--- config.mk ---
export PLATFORM = ihp-sg13g2
export DESIGN_NAME = btn_event_gen
export DESIGN_NICKNAME = d
export VERILOG_FILES = /design/src/rtl/btn_event_pkg.sv /design/src/rtl/btn_edge_det.sv /design/src/rtl/btn_event_gen.sv
export SDC_FILE = /design/constraint.sdc
export NUM_CORES = 1
export LEC_CHECK = 0
export BUFFER_PORTS_ARGS = -buffer_cell sg13g2_buf_2
export CORE_AREA = 30 30 132 125
export DETAILED_ROUTE_END_ITERATION = 16
export DIE_AREA = 0 0 162 155
export GPL_ROUTABILITY_DRIVEN = 0
export PLACE_DENSITY = 0.48
export RECOVER_POWER = 100
export SLEW_MARGIN = 20
export SYNTH_ARGS = -nofsm -noshare
export SYNTH_HDL_FRONTEND = slang
export SYNTH_HIERARCHICAL = 1
export SYNTH_SLANG_ARGS = --single-unit
--- constraint.sdc ---
create_clock -name clk -period 1.8 [get_ports clk]
set_input_delay 0.36 -clock clk [delete_from_list [all_inputs] [get_ports clk]]
set_output_delay 0.36 -clock clk [all_outputs]
set_load 0.01 [all_outputs]
--- src/rtl/btn_event_pkg.sv ---
// Shared types and defaults for the button event generator.
// Build option: BTN_EVENT_GEN_REPEAT_EN enables auto-repeat.
package btn_event_pkg;

  typedef enum logic [1:0] {
    IDLE,
    PRESSED,
    LONG
  } btn_state_e;

  localparam int LONG_CYC_DEF   = 50000000;
  localparam int REPEAT_CYC_DEF = 10000000;

  function automatic int max2(input int a, input int b);
    return (a > b) ? a : b;
  endfunction

endpackage

--- src/rtl/btn_edge_det.sv ---
// Level history and edge indications for the button input.
// History resets high so a held button never looks like a fresh press.
module btn_edge_det (
  input  logic clk,
  input  logic reset,
  input  logic din,
  output logic din_q,
  output logic rise,
  output logic fall
);

  always_ff @(posedge clk or negedge reset) begin
    if (!reset) begin
      din_q <= 1'b1;
    end else begin
      din_q <= din;
    end
  end

  assign rise = din & ~din_q;
  assign fall = ~din & din_q;

endmodule

--- src/rtl/btn_event_gen.sv ---
// Button press/release/long/repeat event strobes, all registered.
// Build option: BTN_EVENT_GEN_REPEAT_EN enables auto-repeat.
module btn_event_gen
  import btn_event_pkg::*;
#(
  parameter int LONG_CYC   = LONG_CYC_DEF,
  parameter int REPEAT_CYC = REPEAT_CYC_DEF
) (
  input  logic clk,
  input  logic reset,
  input  logic din,
  output logic press_pulse,
  output logic release_pulse,
  output logic long_pulse,
  output logic repeat_pulse,
  output logic held
);

  localparam int CW = $clog2(max2(LONG_CYC, REPEAT_CYC)) + 1;
  localparam logic [CW-1:0] LONG_M1 = CW'(LONG_CYC - 1);

  btn_state_e    state;
  logic [CW-1:0] cnt;
  logic          din_q;
  logic          rise;
  logic          fall;

  btn_edge_det u_edge (
    .clk   (clk),
    .reset (reset),
    .din   (din),
    .din_q (din_q),
    .rise  (rise),
    .fall  (fall)
  );

`ifdef BTN_EVENT_GEN_REPEAT_EN
  localparam logic [CW-1:0] REP_M1 = CW'(REPEAT_CYC - 1);
  logic rpt_q;
  assign repeat_pulse = rpt_q;
`else
  assign repeat_pulse = 1'b0;
`endif

  always_ff @(posedge clk or negedge reset) begin
    if (!reset) begin
      state         <= IDLE;
      cnt           <= '0;
      press_pulse   <= 1'b0;
      release_pulse <= 1'b0;
      long_pulse    <= 1'b0;
      held          <= 1'b0;
`ifdef BTN_EVENT_GEN_REPEAT_EN
      rpt_q         <= 1'b0;
`endif
    end else begin
      press_pulse   <= 1'b0;
      release_pulse <= 1'b0;
      long_pulse    <= 1'b0;
`ifdef BTN_EVENT_GEN_REPEAT_EN
      rpt_q         <= 1'b0;
`endif
      unique case (state)
        IDLE: begin
          if (rise) begin
            press_pulse <= 1'b1;
            held        <= 1'b1;
            cnt         <= '0;
            state       <= PRESSED;
          end
        end
        PRESSED: begin
          // release wins over a long press landing on the same edge
          if (fall) begin
            release_pulse <= 1'b1;
            held          <= 1'b0;
            cnt           <= '0;
            state         <= IDLE;
          end else if (cnt == LONG_M1) begin
            long_pulse <= 1'b1;
            cnt        <= '0;
            state      <= LONG;
          end else begin
            cnt <= cnt + 1'b1;
          end
        end
        LONG: begin
          if (fall) begin
            release_pulse <= 1'b1;
            held          <= 1'b0;
            cnt           <= '0;
            state         <= IDLE;
`ifdef BTN_EVENT_GEN_REPEAT_EN
          end else if (cnt == REP_M1) begin
            rpt_q <= 1'b1;
            cnt   <= '0;
          end else begin
            cnt <= cnt + 1'b1;
`endif
          end
        end
        default: begin
          held  <= 1'b0;
          cnt   <= '0;
          state <= IDLE;
        end
      endcase
    end
  end

  logic unused_din_q;
  assign unused_din_q = din_q;

endmodule

==> flow_summary_export.csv, run 1 <==
group,metric,value,unit
grt,first_global_vias,1491,
cells_and_area,seqCellArea,1670,µm²
critical_path,worstReg2RegEnd,"cnt[17]$_DFFE_PN0P_",
die,boundaryPins,8,
routing,drt_drc_violations_left,0,
power,power.leakage,392,nW
clock_tree,cts_buffers,9,
timing,whs,0.266,ns
logic_synthesis,synth_area_per_cell,16.5,µm²
run,max_cap_viol,0,
grt,gr_usage_total,3.12,%
cells_and_area,final_area,3440,µm²
routing,wirelength_metal2,2780,µm
cells_and_area,fillerInstances,640,
routing,route.metal4.wl,29,µm
critical_path,cp_max_fo,8,
timing,setup_clock_skew_after_layout,0.00598,ns
power,power_report.internal_total,1.29,mW
cells_and_area,drive_gt1_share,4.98,%
routing,routedWlPerCell,23.9,µm
timing,max_freq,648,MHz
critical_path,r2r.worst_path.cells,6,
critical_path,kind_of_start_point_of_the_critical_path,"register",
timing,totalNegativeSetupSlack,0,ns
clock_tree,cts_tree,"done",
cells_and_area,design.final.nets,220,
die,die-height,155,µm
clock_tree,hold_buffers_post_cts,0,
timing,final_critical_path_required_period,1.54,ns
cells_and_area,combined_area_of_the_multi_input_logic_cells,1420,µm²
logic_synthesis,synth_cells,193,
critical_path,cp_slowest_cell,"nor4_1",
critical_path,path_depth,6,
min_path,worst_hold_path_ep,"u_edge/din_q$_DFF_PN1_",
clock_tree,clk_pin_slew_worst_paths,0.04,ns
grt,grt_max_degree,9,
critical_path,setup.worst_path.end_class,"register",
routing,drtIter0Drc,57,
critical_path,regToRegSetupSlack,0.26,ns
routing,vias,1406,
timing,maxSlewViolCount,0,
power,report.power.total,1.58,mW
clock_tree,tritoncts_num_sinks,34,
timing,setup-violations-final,0,
grt,grt_overflow,0,
die,initial_utilization,33.2,%
critical_path,path_class,"register to register",
place,detailed_place_hpwl,4030,µm
timing,grt_setup_unrepaired,"no",
place,detailedPlace.worstSlack,0.188,ns
timing,final.period_utilization,85.7,%
logic_synthesis,mappedNetlistArea,3190,µm²
timing,report.final.hold_viol_count,0,
power,power.density_cell_area,459,nW/µm²
routing,detail-route-antenna-nets,0,
min_path,min-delay-path-class,"input pin to register",
run_status,status,"completed",
min_path,worstHoldPathCells,2,
critical_path,timing.critical_path.required,1.91,ns
critical_path,worst_r2r_startpoint,"cnt[4]$_DFFE_PN0P_",
cells_and_area,flow.area_growth_from_synthesis,7.73,%
timing,fin_ws,0.257,ns
die,core_area,9620,µm²
critical_path,count_of_buffer_and_inverter_cells_on_the_critical_path,1,
critical_path,critPathMostFrequentCell,"nor2_1",
power,pwr-share-clk,23.9,%
timing,tightestPinTransition,0.308,ns
power,irDropWorstVdd,8.66,mV
die,well_tap_count,0,
clock_tree,post_cts_resized,0,
place,dpl_cell_area,3300,µm²
power,power_switching,283,µW
routing,viasPerCell,6.36,
place,portBuffers,6,
clock_tree,htreeDepth,3,
logic_synthesis,synthesis.nets,196,
critical_path,critical-path-max-stage-delay,0.31,ns
critical_path,cp_data_arrival_time,1.65,ns
grt,antenna_violations_before_repair,0,
routing,route.metal3.wl,2470,µm
clock_tree,clock-root-buffer,"buf_4",
clock_tree,cts_max_path_buffers,2,
routing,routed_wirelength,5290,µm
cells_and_area,antenna_cells,0,
power,combinationalPowerShare,7.1,%
die,placementRows,25,
critical_path,timing.critical_path.cells,"nand4_1 > nor4_1 > a21oi_1 > nor2_1 > buf_1 > nor2_1",
die,dieWidth,162,µm
power,swShare,18.0,%
clock_tree,worstSkewPairLatency,0.23,ns
grt,wire_length_of_the_first_global_routing_pass,8780,µm
power,power_frac_seq,68.9,%
routing,drt_pass1_iterations,4,
logic_synthesis,yosysWarningCount,4,
min_path,hold_path_startpoint,"din",
timing,slew-limit-headroom,87.7,%
die,floorplan.die_area,25100,µm²
timing,drv_fanout,0,
critical_path,path_delay_family,"simple AND/OR/NAND/NOR gates",
clock_tree,postCtsSetupBuffers,0,
[layout make-up]
type,instances,area share (%)
clock inverter,6,0.950
clock buffer,9,3.80
tie,1,0.211
multi-input combinational,143,41.2
sequential,34,48.4
timing repair buffer,18,3.80
inverter,10,1.58
[registers in the layout (all words and copies together), names as in the netlist]
register and flops:
state 2, cnt 27, release_pulse 1, long_pulse 1, held 1, u_edge/din_q 1, press_pulse 1
[metal layers]
metal,track usage [%],part of all wire [%],vias up
Metal1,-,-,750
Metal2,7.33,53,651
Metal3,5.35,47,5
Metal4,0,0.55,0
Metal5,0,0,-
[how the worst max path moves through the flow]
stage	startpoint	to	slack, ns
finish	cnt[4]$_DFFE_PN0P_	cnt[17]$_DFFE_PN0P_	0.26
floorplan	din	cnt[16]$_DFFE_PN0P_	0.38
global route	cnt[4]$_DFFE_PN0P_	cnt[21]$_DFFE_PN0P_	0.12
detailed placement	din	cnt[17]$_DFFE_PN0P_	0.19
CTS	cnt[4]$_DFFE_PN0P_	cnt[17]$_DFFE_PN0P_	0.25
global placement	din	cnt[16]$_DFFE_PN0P_	0.24
[worst register-to-register path, delay by kind of cell (launching register included)]
family          cells  stage delay (ns)
compound gates      1             0.20
buf+inv             1             0.20
flops               1             0.21
simple gates        4             0.83
[through the flow]
step / util, % / cells
after floorplan: - / 193
after global placement: 34.3 / 206
after detailed placement: 34.3 / 206
after CTS: 36.0 / 221
after global routing: 35.8 / 221
final: 35.8 / 221
[layout by cell type (no fill, tap or decap)]
| cell type | instances |
|---|---|
| nand3b_1 | 1 |
| xnor2_1 | 7 |
| buf_1 | 18 |
| nand3_1 | 8 |
| nor2_2 | 1 |
| and2_1 | 6 |
| nand4_1 | 15 |
| buf_4 | 9 |
| nor4_1 | 8 |
| and3_1 | 3 |
| nand2b_1 | 6 |
| dfrbpq_1 | 34 |
| a22oi_1 | 1 |
| and4_1 | 2 |
| xor2_1 | 7 |
| or2_2 | 1 |
| or4_1 | 1 |
| a21oi_1 | 10 |
| or2_1 | 1 |
| nor3_1 | 6 |
| tielo | 1 |
| nor2_1 | 28 |
| inv_1 | 16 |
| a21o_1 | 2 |
| nor2b_1 | 2 |
| nand2_1 | 11 |
| o21ai_1 | 11 |
| mux2_1 | 2 |
| or3_1 | 3 |
[power by group through the flow]
stage	logic, mW	clock network [mW]	registers [mW]
after floorplan	0.0704	0	1.10
after global placement	0.116	0	1.10
after detailed placement	0.118	0	1.10
after CTS	0.119	0.389	1.09
after global routing	0.129	0.420	1.09
final	0.113	0.378	1.09
Power figures use the tool's default switching activity.
==> run 2: changes to the inputs <==
- CORE_AREA: 30 30 132 125 -> 30 30 134 127
- DIE_AREA: 0 0 162 155 -> 0 0 164 157
- SYNTH_HIERARCHICAL: 1 -> unset
==> run 2 against run 1 <==
Against the previous run: sequential power about the same; count of clock-buffer cells in the layout unchanged; combinational power increased by 21%; power increased by 1.7%; fmax increased by 4.6%; flip-flop and latch count unchanged; utilization increased by 1.2 points; via count increased by 7.6%; clock power increased by 2%; worst setup slack improved by 0.068 ns; clock skew increased by 0.00066 ns; sequential share of layout area decreased by 2.4 points; critical path type unchanged; largest power group unchanged.
==> flow_summary_export.csv, run 2 <==
group,metric,value,unit
run_status,status,"completed",
logic_synthesis,yosysWarningCount,1,
clock_tree,cts_max_path_buffers,2,
die,dieWidth,164,µm
run,max_cap_viol,0,
clock_tree,htreeDepth,3,
timing,drv_fanout,0,
place,dpl.cell_count,224,
clock_tree,cts_buffers,9,
grt,wire_length_of_the_first_global_routing_pass,9330,µm
clock_tree,worstSkewPairLatency,0.23,ns
die,initial_utilization,34.0,%
critical_path,count_of_buffer_and_inverter_cells_on_the_critical_path,1,
grt,grt_max_degree,9,
critical_path,worstReg2RegEnd,"cnt[18]$_DFFE_PN0P_",
min_path,worst_hold_path_ep,"u_edge.din_q$_DFF_PN1_",
min_path,hold_path_startpoint,"din",
routing,route.metal3.wl,2620,µm
clock_tree,hold_buffers_post_cts,0,
clock_tree,clk_pin_slew_worst_paths,0.05,ns
power,irDropWorstVdd,3.50,mV
logic_synthesis,yosys.cell_count.top_type,"dfrbpq_1",
critical_path,kind_of_start_point_of_the_critical_path,"register",
timing,maxSlewViolCount,0,
timing,final_critical_path_required_period,1.47,ns
routing,top_signal_layer_used,"Metal4",
timing,whs,0.271,ns
clock_tree,cts_tree,"done",
critical_path,cp_data_arrival_time,1.60,ns
grt,gr_usage_total,3.31,%
critical_path,critPathMostFrequentCell,"a21o_1",
critical_path,critical-path-max-stage-delay,0.35,ns
critical_path,setup.worst_path.end_class,"register",
clock_tree,postCtsSetupBuffers,0,
logic_synthesis,synthesis.nets,210,
power,report.power.total,1.60,mW
critical_path,timing.critical_path.cells,"nand4_1 > nor4_1 > buf_1 > nand3_1 > a21o_1 > a21o_1",
place,portBuffers,6,
logic_synthesis,synth_top_cells_by_count,"dfrbpq_1 (34), nor2_1 (21), nand4_1 (18)",
timing,tightestPinTransition,0.350,ns
critical_path,regToRegSetupSlack,0.33,ns
cells_and_area,flow.area_growth_from_synthesis,8.61,%
routing,vias,1513,
critical_path,worst_r2r_startpoint,"cnt[12]$_DFFE_PN0P_",
place,detailed_place_hpwl,4270,µm
logic_synthesis,synthDominantCellAreaShare,50.0,%
cells_and_area,largest_reg_flops,27,
critical_path,cp_slowest_cell,"nor4_1",
logic_synthesis,largest_cells_by_area_after_synthesis,"dfrbpq_1 (50%), nand4_1 (5.9%), nor2_1 (4.6%)",
die,boundaryPins,8,
timing,final.period_utilization,81.9,%
die,placementRows,25,
timing,max_freq,678,MHz
grt,first_global_vias,1585,
logic_synthesis,synthDistinctLibCells,28,
cells_and_area,drive_gt1_share,5.86,%
cells_and_area,max_flop_register,"cnt",
cells_and_area,most-common-layout-cells,"dfrbpq_1 (34), buf_1 (25), nor2_1 (21)",
min_path,worstHoldPathCells,2,
critical_path,path_delay_family,"simple AND/OR/NAND/NOR gates",
cells_and_area,final_area,3620,µm²
grt,antenna_violations_before_repair,0,
die,floorplan.die_area,25700,µm²
place,detailedPlace.worstSlack,0.234,ns
cells_and_area,design.final.nets,238,
timing,report.final.hold_viol_count,0,
logic_synthesis,synth-seq-area-share,50.0,%
logic_synthesis,ffs_latches_synth,34,
timing,slew-limit-headroom,86.0,%
routing,route.metal4.wl,19,µm
power,power.leakage,395,nW
timing,setup-violations-final,0,
cells_and_area,layout_commonest_cell,"dfrbpq_1",
cells_and_area,antenna_cells,0,
clock_tree,clock-root-buffer,"buf_4",
cells_and_area,layoutNonFillerInstCount,239,
routing,drt_pass1_iterations,4,
grt,grt_overflow,0,
timing,fin_ws,0.325,ns
logic_synthesis,mappedNetlistArea,3330,µm²
routing,routed_wirelength,5760,µm
die,core_area,9800,µm²
timing,grt_setup_unrepaired,"no",
die,die-height,157,µm
logic_synthesis,synth_cells,207,
logic_synthesis,leading_register_cell_type_out_of_synthesis,"dfrbpq_1",
critical_path,r2r.worst_path.cells,6,
routing,wirelength_metal2,3120,µm
routing,drt_drc_violations_left,0,
routing,drtIter0Drc,47,
timing,totalNegativeSetupSlack,0,ns
timing,setup_clock_skew_after_layout,0.00663,ns
cells_and_area,final_core_utilization,36.9,%
die,well_tap_count,0,
power,power.density_cell_area,444,nW/µm²
critical_path,timing.critical_path.required,1.92,ns
cells_and_area,top_regs,"cnt: 27 flops, state: 2 flops",
min_path,min-delay-path-class,"input pin to register",
routing,viasPerCell,6.33,
routing,routedWlPerCell,24.1,µm
routing,detail-route-antenna-nets,0,
logic_synthesis,synth_area_per_cell,16.1,µm²
clock_tree,post_cts_resized,0,
critical_path,cp_max_fo,6,
logic_synthesis,post-synth-top-area-cell,"dfrbpq_1",
place,dpl_cell_area,3480,µm²
clock_tree,tritoncts_num_sinks,34,
critical_path,path_class,"register to register",
[run 2: power by group]
part	internal (mW)	switching [mW]	total (mW)
registers	1.06	0.0226	1.08
clock network	0.193	0.191	0.384
logic	0.0485	0.0880	0.137
total	1.30	0.302	1.60
[run 2: cells by family (layout without fill, tap and decap cells)]
logic type             Yosys count  count (layout)  share of synthesized area (%)
buffers and inverters           20              52                           4.03
other                            1               1                          0.218
flip-flops                      34              34                           50.0
XOR/XNOR                        11              11                           4.79
AO/OA/AOI/OAI                   37              37                           10.9
AND/OR/NAND/NOR                103             103                           29.5
multiplexers                     1               1                          0.545
[run 2: how the worst max path moves through the flow]
stage                                   start                  end  slack, ns  cells past startpoint
after floorplan            cnt[9]$_DFFE_PN0P_  cnt[25]$_DFFE_PN0P_       0.54                      5
after global placement                    din  cnt[10]$_DFFE_PN0P_       0.30                      8
after detailed placement                  din  cnt[10]$_DFFE_PN0P_       0.23                      8
after CTS                  cnt[0]$_DFFE_PN0P_  cnt[12]$_DFFE_PN0P_       0.37                      6
after global routing       cnt[0]$_DFFE_PN0P_  cnt[12]$_DFFE_PN0P_       0.17                      6
final                     cnt[12]$_DFFE_PN0P_  cnt[18]$_DFFE_PN0P_       0.33                      6
[run 2: metal layers]
layer   GRT usage [%]  up-vias
Metal1              -      816
Metal2           7.90      690
Metal3           5.59        7
Metal4              0        0
Metal5              0        -
[run 2: final cells by class]
class	instances	area, µm²
clock buffer	9	131
clock inverter	6	32.7
fill	638	6180
inverter	10	54.4
multi-input combinational	152	1510
sequential	34	1670
tie	1	7.26
timing repair buffer	27	214
==> run 3: changes to the inputs <==
- PLACE_DENSITY: 0.48 -> 0.49
- clock period: 1.8 -> 1.2 ns (I/O delays scaled with it)
==> run 3 against run 2 <==
Against the previous run: via count is 8.3% higher; final area is 12% higher; sequential share of layout area is 4.5 points lower; highest routed layer unchanged; global-route usage is 0.12 points higher; largest power group unchanged; flip-flop and latch count stayed put; clock power is 54% higher; non-clock buffer count is 35 higher; first-iteration DRC count is 11% higher; power is 54% higher; clock skew is 0.0010 ns lower; register-to-register slack worse by 0.31 ns; worst setup slack worse by 0.31 ns.
==> flow_summary_export.csv, run 3 (synthesis gave the netlist of run 2 again) <==
group,metric,value,unit
clock_tree,cts_max_path_buffers,2,
timing,grt_setup_unrepaired,"yes",
timing,max_freq,842,MHz
grt,first_global_vias,1686,
die,dieWidth,164,µm
routing,detail-route-antenna-nets,0,
cells_and_area,antenna_cells,0,
timing,tightestPinTransition,0.238,ns
critical_path,timing.critical_path.cells,"and4_1 > and3_1 > nand4_1 > buf_1 > o21ai_1 > buf_2 > a21oi_1",
clock_tree,htreeDepth,3,
clock_tree,cts_buffers,9,
run_status,status,"completed",
clock_tree,clock-root-buffer,"buf_4",
timing,slew-limit-headroom,90.5,%
grt,antenna_violations_before_repair,0,
die,well_tap_count,0,
critical_path,cp_max_fo,6,
die,initial_utilization,34.0,%
routing,vias,1638,
clock_tree,worstSkewPairLatency,0.23,ns
cells_and_area,most-common-layout-cells,"buf_1 (45), dfrbpq_1 (28), nor2_1 (20)",
critical_path,count_of_buffer_and_inverter_cells_on_the_critical_path,2,
cells_and_area,drive_gt1_share,14.5,%
routing,wirelength_metal2,3300,µm
critical_path,critical-path-max-stage-delay,0.21,ns
timing,maxSlewViolCount,0,
die,placementRows,25,
clock_tree,cts_tree,"done",
timing,final_critical_path_required_period,1.19,ns
critical_path,path_class,"register to register",
timing,setup-violations-final,0,
place,detailedPlace.worstSlack,-0.0470,ns
place,portBuffers,6,
routing,drt_drc_violations_left,0,
routing,drtIter0Drc,52,
critical_path,setup.worst_path.end_class,"register",
routing,routedWlPerCell,22.0,µm
cells_and_area,design.final.nets,273,
timing,fin_ws,0.0125,ns
min_path,min-delay-path-class,"input pin to register",
timing,drv_fanout,0,
critical_path,path_delay_family,"simple AND/OR/NAND/NOR gates",
cells_and_area,max_flop_register,"cnt",
power,irDropWorstVdd,6.14,mV
grt,gr_usage_total,3.43,%
grt,grt_max_degree,9,
die,floorplan.die_area,25700,µm²
die,die-height,157,µm
grt,grt_overflow,0,
cells_and_area,layout_commonest_cell,"buf_1",
run,max_cap_viol,0,
critical_path,cp_data_arrival_time,1.29,ns
power,power.density_cell_area,613,nW/µm²
timing,report.final.hold_viol_count,0,
routing,routed_wirelength,6040,µm
power,power.leakage,375,nW
clock_tree,clk_pin_slew_worst_paths,0.04,ns
grt,wire_length_of_the_first_global_routing_pass,9820,µm
place,detailed_place_hpwl,4460,µm
routing,top_signal_layer_used,"Metal4",
routing,drt_pass1_iterations,4,
timing,final.period_utilization,99.0,%
clock_tree,tritoncts_num_sinks,34,
timing,setup_clock_skew_after_layout,0.00559,ns
die,boundaryPins,8,
cells_and_area,flow.area_growth_from_synthesis,21.1,%
critical_path,timing.critical_path.required,1.31,ns
cells_and_area,largest_reg_flops,27,
routing,route.metal3.wl,2700,µm
critical_path,cp_slowest_cell,"dfrbpq_1",
cells_and_area,top_regs,"cnt: 27 flops, state: 2 flops",
die,core_area,9800,µm²
power,report.power.total,2.47,mW
routing,viasPerCell,5.96,
critical_path,kind_of_start_point_of_the_critical_path,"register",
routing,route.metal4.wl,38,µm
## run 3: changes by cell type in the layout (fill, tap and decap cells not counted), sizes merged
cell,before,now
buf,36,72
## run 3: routing by layer
| layer | track usage [%] | vias to the layer above |
|---|---|---|
| Metal1 | - | 887 |
| Metal2 | 8.59 | 741 |
| Metal3 | 5.48 | 10 |
| Metal4 | 0 | 0 |
| Metal5 | 0 | - |
## run 3: what timing repair did
action                     CTS  global route
setup endpoints to repair   14            20
pin swaps                    4            22
setup buffers                1             6
hold buffers                 0             0
resized for setup            2            12
## run 3: power by group
group | internal, mW | switching [mW]
Sequential | 1.59 | 0.0140
Clock | 0.299 | 0.292
Combinational | 0.120 | 0.158
Total | 2.01 | 0.464
## run 3: through the flow
stage	hold WS [ns]	TNS [ns]	area, µm²	utilization [%]	instances
after floorplan	0.272	-0.0871	3340	-	207
after global placement	0.289	-0.357	3760	38.4	252
after detailed placement	0.290	-0.248	3760	38.4	252
after CTS	0.197	-0.000556	3940	40.3	269
after global routing	0.228	-1.06	4040	41.2	275
final	0.234	0	4040	41.2	275
## run 3: area by class of cell
class,count,area [µm²]
tie,1,7.26
multi-input combinational,152,1540
fill,624,5760
clock inverter,6,32.7
inverter,10,54.4
clock buffer,10,138
timing repair buffer,62,590
sequential,34,1680
## run 3: tightest hold or removal path: cells and delay by family
family / cells / cell delay (ns)
buf+inv: 3 / 0.19
## run 3: final timing paths
check,to,startpoint,cells after the start,slack (ns)
max,cnt[25]$_DFFE_PN0P_,cnt[21]$_DFFE_PN0P_,7,0.01
min,u_edge.din_q$_DFF_PN1_,din,3,0.23
max reg2reg,cnt[25]$_DFFE_PN0P_,cnt[21]$_DFFE_PN0P_,7,0.01
min reg2reg,cnt[6]$_DFFE_PN0P_,cnt[6]$_DFFE_PN0P_,1,0.30
max in group asynchronous,cnt[6]$_DFFE_PN0P_,reset,2,0.54
min in group asynchronous,cnt[26]$_DFFE_PN0P_,reset,1,0.35
